**src/rtl/tia_hcount_pkg.sv**
```systemverilog
// Shared definitions for the TIA 6-bit horizontal polynomial counter.
// Also used by the object position counters, which run the same LFSR.
package tia_hcount_pkg;

    localparam int HCNT_W = 6;

    typedef logic [HCNT_W-1:0] hcnt_t;

    // Phase counter values; strobes are decoded from PH_PHI1 and PH_PHI2.
    typedef enum logic [1:0] {
        PH_PHI1 = 2'd0,
        PH_GAP1 = 2'd1,
        PH_PHI2 = 2'd2,
        PH_GAP2 = 2'd3
    } ph_t;

    localparam hcnt_t HSYNC_SET  = 6'b001111;  // count 4
    localparam hcnt_t HSYNC_CLR  = 6'b111011;  // count 8
    localparam hcnt_t HBLANK_CLR = 6'b011101;  // count 17
    localparam hcnt_t TERMINAL   = 6'b001010;  // count 56
    localparam hcnt_t LOCKUP     = 6'b111111;

    function automatic hcnt_t lfsr6_next(input hcnt_t s);
        return {s[4:0], ~(s[5] ^ s[4])};
    endfunction

endpackage

```
**src/rtl/tia_phase_gen.sv**
```systemverilog
// Divide-by-4 phase counter producing the two-phase strobes hphi1/hphi2.
// rsyn and reset both park the counter at the hphi1 phase.
module tia_phase_gen
    import tia_hcount_pkg::*;
(
    input  logic       clk,
    input  logic       rst_l,
    input  logic       rsyn,
    output logic [1:0] ph,
    output logic       hphi1,
    output logic       hphi2
);

    ph_t ph_q;

    // NOTE: state registers use non-blocking assignments so every flop samples pre-edge values.
    always_ff @(posedge clk) begin
        if (!rst_l || rsyn) begin
            ph_q <= PH_PHI1;
        end else begin
            ph_q <= ph_t'(ph_q + 2'd1);
        end
    end

    assign ph    = ph_q;
    assign hphi1 = (ph_q == PH_PHI1);
    assign hphi2 = (ph_q == PH_PHI2);

endmodule

```
**src/rtl/tia_horiz_sync_counter.sv**
```systemverilog
// Horizontal timing source: phase strobes, 57-state polynomial line counter
// and the registered HSYNC / HBLANK / line-end decodes.
module tia_horiz_sync_counter
    import tia_hcount_pkg::*;
(
    input  logic       clk,
    input  logic       rst_l,
    input  logic       rsyn,
    output logic       hphi1,
    output logic       hphi2,
    output logic [5:0] hcnt,
    output logic       hsync,
    output logic       hblank,
    output logic       line_end
);

    logic [1:0] ph;
    hcnt_t      hcnt_q;
    hcnt_t      hcnt_nxt;
    logic       wrap;
    logic       advance;
    logic       hsync_q;
    logic       hblank_q;
    logic       line_end_q;

    tia_phase_gen u_phase_gen (
        .clk   (clk),
        .rst_l (rst_l),
        .rsyn  (rsyn),
        .ph    (ph),
        .hphi1 (hphi1),
        .hphi2 (hphi2)
    );

    // The counter advances on the edge that ends the hphi2 cycle.
    assign advance = (ph == PH_PHI2);

    // NOTE: every output of this block is assigned on all paths, so no latch is inferred.
    always_comb begin
        wrap     = (hcnt_q == TERMINAL) || (hcnt_q == LOCKUP);
        hcnt_nxt = wrap ? hcnt_t'(0) : lfsr6_next(hcnt_q);
    end

    always_ff @(posedge clk) begin
        if (!rst_l || rsyn) begin
            hcnt_q     <= '0;
            hsync_q    <= 1'b0;
            hblank_q   <= 1'b1;
            line_end_q <= 1'b0;
        end else begin
            line_end_q <= 1'b0;
            if (advance) begin
                hcnt_q <= hcnt_nxt;
                if (wrap) begin
                    hblank_q   <= 1'b1;
                    line_end_q <= 1'b1;
                end
                if (hcnt_nxt == HSYNC_SET)  hsync_q  <= 1'b1;
                if (hcnt_nxt == HSYNC_CLR)  hsync_q  <= 1'b0;
                if (hcnt_nxt == HBLANK_CLR) hblank_q <= 1'b0;
            end
        end
    end

    assign hcnt     = hcnt_q;
    assign hsync    = hsync_q;
    assign hblank   = hblank_q;
    assign line_end = line_end_q;

endmodule

```
**config.mk**
```make
export PLATFORM = asap7
export DESIGN_NAME = tia_horiz_sync_counter
export DESIGN_NICKNAME = d
export VERILOG_FILES = /design/src/rtl/tia_hcount_pkg.sv /design/src/rtl/tia_phase_gen.sv /design/src/rtl/tia_horiz_sync_counter.sv
export SDC_FILE = /design/constraint.sdc
export NUM_CORES = 1
export LEC_CHECK = 0
export CAP_MARGIN = 10
export CORE_ASPECT_RATIO = 0.8
export CORE_MARGIN = 2.5
export CORE_UTILIZATION = 33
export CORNER = BC
export CTS_CLUSTER_DIAMETER = 8
export DETAILED_ROUTE_END_ITERATION = 8
export DONT_BUFFER_PORTS = 1
export SLEW_MARGIN = 5
export SYNTH_ARGS = -nofsm -noshare
export SYNTH_HDL_FRONTEND = slang
export SYNTH_SLANG_ARGS = --single-unit
```
**constraint.sdc**
```tcl
# times in ps, capacitances in fF
create_clock -name clk -period 160 [get_ports clk]
set_clock_uncertainty 20 [all_clocks]
set_input_delay 16 -clock clk [delete_from_list [all_inputs] [get_ports clk]]
set_output_delay 16 -clock clk [all_outputs]
set_load 10 [all_outputs]
```
==> flow_summary.yaml, run 1 <==
power:
  pwr-share-comb_pct: 11.2
  clockPowerShare_pct: 34.7
  power_density_nw_per_um2: 15500
  p_sw_share_pct: 25.0
  intPower_mw: 0.147
  p_sw_mw: 0.0491
  ir_worst_vdd_mv: 9.16
  p_seq_share_pct: 54.1
  p_leak_nw: 10.6
logic_synthesis:
  ys_seq_area_share_pct: 37.9
  synth_fp_nets: 72
  synth-seq-cells: 11
  ys_types: 22
  syn_inst: 69
  yosys_most_used_dff: "DFFHQNx1"
  syn_area_sq_um: 8.47
  yosysWarnings: 1
  ys_async_sr_fraction_pct: 0
  synth.avg_cell_area_sq_um: 0.123
cts:
  cts_tree: "built"
  cts_sinks: 11
  h-tree-depth: 1
  numCtsBuffers: 3
  clk_path_buf_depth: 2
  cts_root_buf: "BUFx2"
  clock_latency_ps: 30
  cts.clk_slew.worst_paths_ps: 15
grt:
  grtUsageTotal_pct: 2.79
  grt_pass1_wl_microns: 351
  grt_overflow_total: 0
  grt_pass1_vias: 737
  grt_max_degree: 11
cells_and_area:
  n_fill_cell: 144
  nets: 107
  layout-drive-gt1-share_pct: 67.0
  num_antenna_cells: 0
  areaGrowthSynthToFinish_pct: 50.1
  finalInstanceArea_sq_um: 12.7
job:
  drv_cap: 0
die:
  rows: 16
  initial_utilization_pct: 34.9
  dieArea_sq_um: 102
  core_area_sq_um: 24.3
  ioPinCount: 14
  die_y_microns: 9.53
  fp.dieW_microns: 10.7
timing:
  worst_slew_pin_slew_ps: 66.1
  hold_ws_ps: 2.53
  layout_min_cycle_time_ps: 163
  fmax_mhz: 6130
  rsz0062_at_grt: "true"
  slew_viol_final: 0
  fin_tns_setup_ps: -7.01
  setup_viol: 5
  hold_viol_final: 0
  max_slew_margin_pct: 79.4
  min_period_over_period_pct: 102
  final.setup.worst_slack_ps: -3.24
routing:
  vias_per_cell: 5.39
  drtPass1Iterations: 2
  drc: 0
  via_count: 727
  first_iter_violations: 7
  wirelength_microns: 220
  wl_per_cell_microns: 1.63
  detail-route-antenna-nets: 0
placed_design:
  place_area_sq_um: 11.0
  hpwlAfterDp_microns: 160
  gp_congestion: 0.464
  io_buffers: 0
worst_setup_path:
  path_cells: "INVx2 -> NAND2x2 -> INVx3 -> BUFx6f"
  cp-end-kind: "primary output"
  required_ps: 124
  critical_path.slowest_cell: "DFFHQNx1"
  critPathLaunchType: "flop"
  path_max_fanout: 4
  max_stage_delay_ps: 48
  cp.arrival_ps: 127
  crit_type: "reg -> out"
min_path:
  hp-class: "in -> reg"
run_status:
  violations: "negative setup slack"
  status: "finished with violations"
-- power by group through the flow --
stage                     Sequential [mW]  Clock, mW  Combinational, mW
after floorplan                     0.110          0             0.0140
after global placement              0.110          0             0.0164
after detailed placement            0.110          0             0.0165
after CTS                           0.106     0.0693             0.0216
after global routing                0.106     0.0729             0.0230
final                               0.106     0.0682             0.0220
-- registers in the layout, summed over array words and instances, names as in the netlist --
signal and count:
hblank 1, hcnt 6, line_end 1, u_phase_gen.ph 2
hsync 1
-- cells in the mapped netlist, types with 2 or more instances --
cell type,number,share of area [%]
INVx1,10,5.2
OA21x2,10,12
DFFHQNx1,11,38
AND3x1,3,3.1
AND5x1,2,2.8
INVx2,3,2.1
AND2x2,8,8.3
NAND2x1,2,2.1
OR4x1,2,2.4
OA211x2,5,6.9
NOR2x1,2,2.1
-- metal layers --
layer	part of all wire, %	vias up	global-route usage, %	routed length [microns]
M1	-	305	-	-
M2	35	383	5.26	76
M3	47	35	5.19	103
M4	16	4	2.96	36
M5	0.91	0	0.327	2
M6	0	0	0	0
M7	0	-	0	0
-- final cells by class --
cell class | instances | area, sq um | share of cell area, %
multi-input cells | 44 | 4.53 | 35.7
flip-flops and latches | 11 | 3.22 | 25.3
repair buffers | 31 | 3.02 | 23.7
well taps | 32 | 0.933 | 7.34
inverters | 13 | 0.714 | 5.62
clock buffers | 4 | 0.292 | 2.29
-- final timing paths --
kind,cells past startpoint,slack (ps),end,from
worst max-delay path,4,-3,hphi2,u_phase_gen.ph[1]
worst min-delay path,4,3,u_phase_gen.ph[0],rst_l
worst max register to register,4,-2,hblank,hcnt[4]
worst min register to register,2,36,line_end,hcnt[3]
-- kinds of logic after synthesis --
logic type / Yosys count / synth area share, %
AO/OA/AOI/OAI: 19 / 24.6
XOR/XNOR: 1 / 1.89
buffers and inverters: 14 / 8.61
flip-flops: 11 / 37.9
AND/OR/NAND/NOR: 24 / 27.0
-- stage by stage --
stage	worst slack [ps]	power, mW	util, %	cells
after global routing	-7.91	0.202	52.4	135
final	-3.24	0.197	52.4	135
after CTS	-2.81	0.197	51.8	134
after detailed placement	-5.78	0.127	45.3	119
after floorplan	-7.48	0.124	-	69
after global placement	-3.05	0.126	45.3	119
-- critical path, delay by kind of cell, from the launching register on --
family / cells / cell delay (ps)
flops: 1 / 48
buf+inv: 3 / 37
simple gates: 1 / 11
-- cells in the final DEF (no fill, tap or decap), drive strengths merged --
| cell | netlist | layout |
|---|---|---|
| OR5 | 1 | 1 |
| DFFHQN | 11 | 11 |
| NOR2 | 2 | 2 |
| OR2 | 1 | 1 |
| OA211 | 5 | 5 |
| XNOR2 | 1 | 1 |
| OR3 | 1 | 1 |
| AND3 | 3 | 3 |
| BUF | 1 | 35 |
| AOI22 | 1 | 1 |
| AND5 | 2 | 2 |
| NAND2 | 3 | 3 |
| AND4 | 1 | 1 |
| AO22 | 1 | 1 |
| OAI21 | 1 | 1 |
| AND2 | 8 | 8 |
| OA21 | 10 | 10 |
| AO21 | 1 | 1 |
| OR4 | 2 | 2 |
| INV | 13 | 13 |
-- what timing repair did --
| item | 4_1_cts | 5_1_grt |
|---|---|---|
| gates resized for setup | 14 | 4 |
| hold buffers | 7 | 0 |
| pin swaps | 5 | 2 |
| gates cloned | 0 | 0 |
| setup endpoints to repair | 11 | 13 |
| setup buffers | 4 | 1 |
| hold endpoints to repair | 10 | 0 |
No activity file was read; power rests on OpenSTA's default activity.
==> run 2, diff against run 1 <==
PLACE_DENSITY_LB_ADDON = 0.15   (was default)
==> flow_summary.yaml, run 2 (synthesized netlist as in run 1, its figures left out) <==
run_status:
  status: "completed"
power:
  p_sw_mw: 0.0498
  p_seq_share_pct: 53.4
  total_power_mw: 0.199
  p_sw_share_pct: 25.1
  p_leak_nw: 10.4
  clockPowerShare_pct: 34.5
  pwr-share-comb_pct: 12.1
  ir_worst_vdd_mv: 5.96
  intPower_mw: 0.149
  power_density_nw_per_um2: 15600
routing:
  drtPass1Iterations: 1
  vias_per_cell: 5.62
  via_count: 747
  detail-route-antenna-nets: 0
  first_iter_violations: 0
  wirelength_microns: 209
  drc: 0
  wl_per_cell_microns: 1.57
min_path:
  hold-path-endpoint: "u_phase_gen.ph[0]"
  min-delay-start: "rst_l"
  hold_path_depth: 4
  hp-class: "in -> reg"
worst_setup_path:
  crit_type: "reg -> reg"
  reg2reg_depth: 4
  cp.buffers_inverters: 0
  r2r-start: "hcnt[4]"
  max_stage_delay_ps: 42
  cp-end-kind: "flop"
  critPathLaunchType: "flop"
  path_cells: "OR4x1 -> OA21x2 -> OR3x1 -> AOI22x1"
  cp.arrival_ps: 160
  cpLargestDelayFamily: "simple AND/OR/NAND/NOR gates"
  required_ps: 161
  r2r_setup_slack_ps: 1
  r2r-end: "hblank"
  critical_path.slowest_cell: "DFFHQNx1"
  path_max_fanout: 5
timing:
  max_slew_margin_pct: 79.4
  fmax_mhz: 6300
  hold_viol_final: 0
  fin_tns_setup_ps: 0
  worst_slew_pin_slew_ps: 65.8
  rsz0062_at_grt: "true"
  min_period_over_period_pct: 99.2
  slew_viol_final: 0
  final.setup.worst_slack_ps: 1.23
  setup_viol: 0
  layout_min_cycle_time_ps: 159
cts:
  cts_sinks: 11
  clk_path_buf_depth: 2
  cts.clk_slew.worst_paths_ps: 15
  cts_tree: "built"
  clock_latency_ps: 30
  h-tree-depth: 1
  cts_root_buf: "BUFx2"
  numCtsBuffers: 3
cells_and_area:
  mostFrequentLayoutCell: "BUFx3"
  largest_reg_flops: 6
  areaGrowthSynthToFinish_pct: 50.4
  fin_cells: 133
  layout-drive-gt1-share_pct: 69.3
  nets: 105
  final_cell_mix: "BUFx3 (15), OA21x2 (10), BUFx2 (10)"
  num_antenna_cells: 0
placed_design:
  hpwlAfterDp_microns: 156
  place_ws_ps: -2.68
  gp_congestion: 0.462
  dp.cells: 119
  io_buffers: 0
grt:
  grt_pass1_wl_microns: 332
  grtUsageTotal_pct: 2.61
  grt_max_degree: 11
  grt_pass1_vias: 697
  grt_overflow_total: 0
die:
  initial_utilization_pct: 34.9
  fp.dieW_microns: 10.7
  ioPinCount: 14
  rows: 16
  dieArea_sq_um: 102
  die_y_microns: 9.53
  core_area_sq_um: 24.3
job:
  drv_cap: 0
==> run 2: cell types whose count changed in the layout (fill, tap and decap cells not counted), sizes merged <==
cell and delta:
BUF -3, INV +1
==> run 2: final cells by class <==
type / count / area, sq um
flip-flops and latches: 11 / 3.24
repair inverters: 1 / 0.0437
multi-input cells: 44 / 4.77
clock buffers: 4 / 0.292
well taps: 32 / 0.933
inverters: 13 / 0.700
fillers: 153 / 11.5
repair buffers: 28 / 2.77
==> run 2: layer usage <==
| metal | routed length, microns | vias to the layer above | track usage [%] |
|---|---|---|---|
| M1 | - | 301 | - |
| M2 | 82 | 404 | 5.12 |
| M3 | 100 | 30 | 5.04 |
| M4 | 19 | 12 | 2.00 |
| M5 | 6 | 0 | 0.612 |
| M6 | 0 | 0 | 0 |
| M7 | 0 | - | 0 |
==> run 2: worst max-delay path by stage <==
stage	cells after the start	from	slack, ps	endpoint
after floorplan	3	hcnt[2]	-7	hcnt[3]
after global placement	4	hcnt[4]	-4	hblank
after detailed placement	4	hcnt[4]	-3	hblank
after CTS	3	u_phase_gen.ph[0]	-0.4	hphi2
after global routing	4	hcnt[4]	-2	hblank
final	4	hcnt[4]	1	hblank
==> run 2: what timing repair did <==
item,in CTS,in global routing
pin swaps,1,6
setup buffers,3,1
hold buffers,6,0
gates resized for setup,14,8
gates cloned,1,0
hold endpoints to repair,10,0
setup endpoints to repair,8,9
==> run 2: power by group through the flow <==
stage	clock, mW	sequential (mW)	combinational [mW]
finish	0.0686	0.106	0.0240
floorplan	0	0.110	0.0140
detailed placement	0	0.110	0.0176
CTS	0.0700	0.106	0.0234
global route	0.0719	0.106	0.0249
global placement	0	0.110	0.0177
==> run 2: worst min-delay path, stage by stage <==
cell and delay [ps]:
BUFx2 10, BUFx2 14, AND3x1 11, BUFx2 12
==> run 2: metrics by stage <==
| step | hold slack, ps | util [%] | area [sq um] |
|---|---|---|---|
| 5_1_grt | 3.02 | 52.5 | 12.7 |
| 2_1_floorplan | -4.54 | - | 8.53 |
| 3_3_place_gp | -3.88 | 45.5 | 11.0 |
| 6_report | 2.51 | 52.5 | 12.7 |
| 4_1_cts | 1.85 | 51.0 | 12.4 |
| 3_5_place_dp | -3.68 | 45.5 | 11.0 |
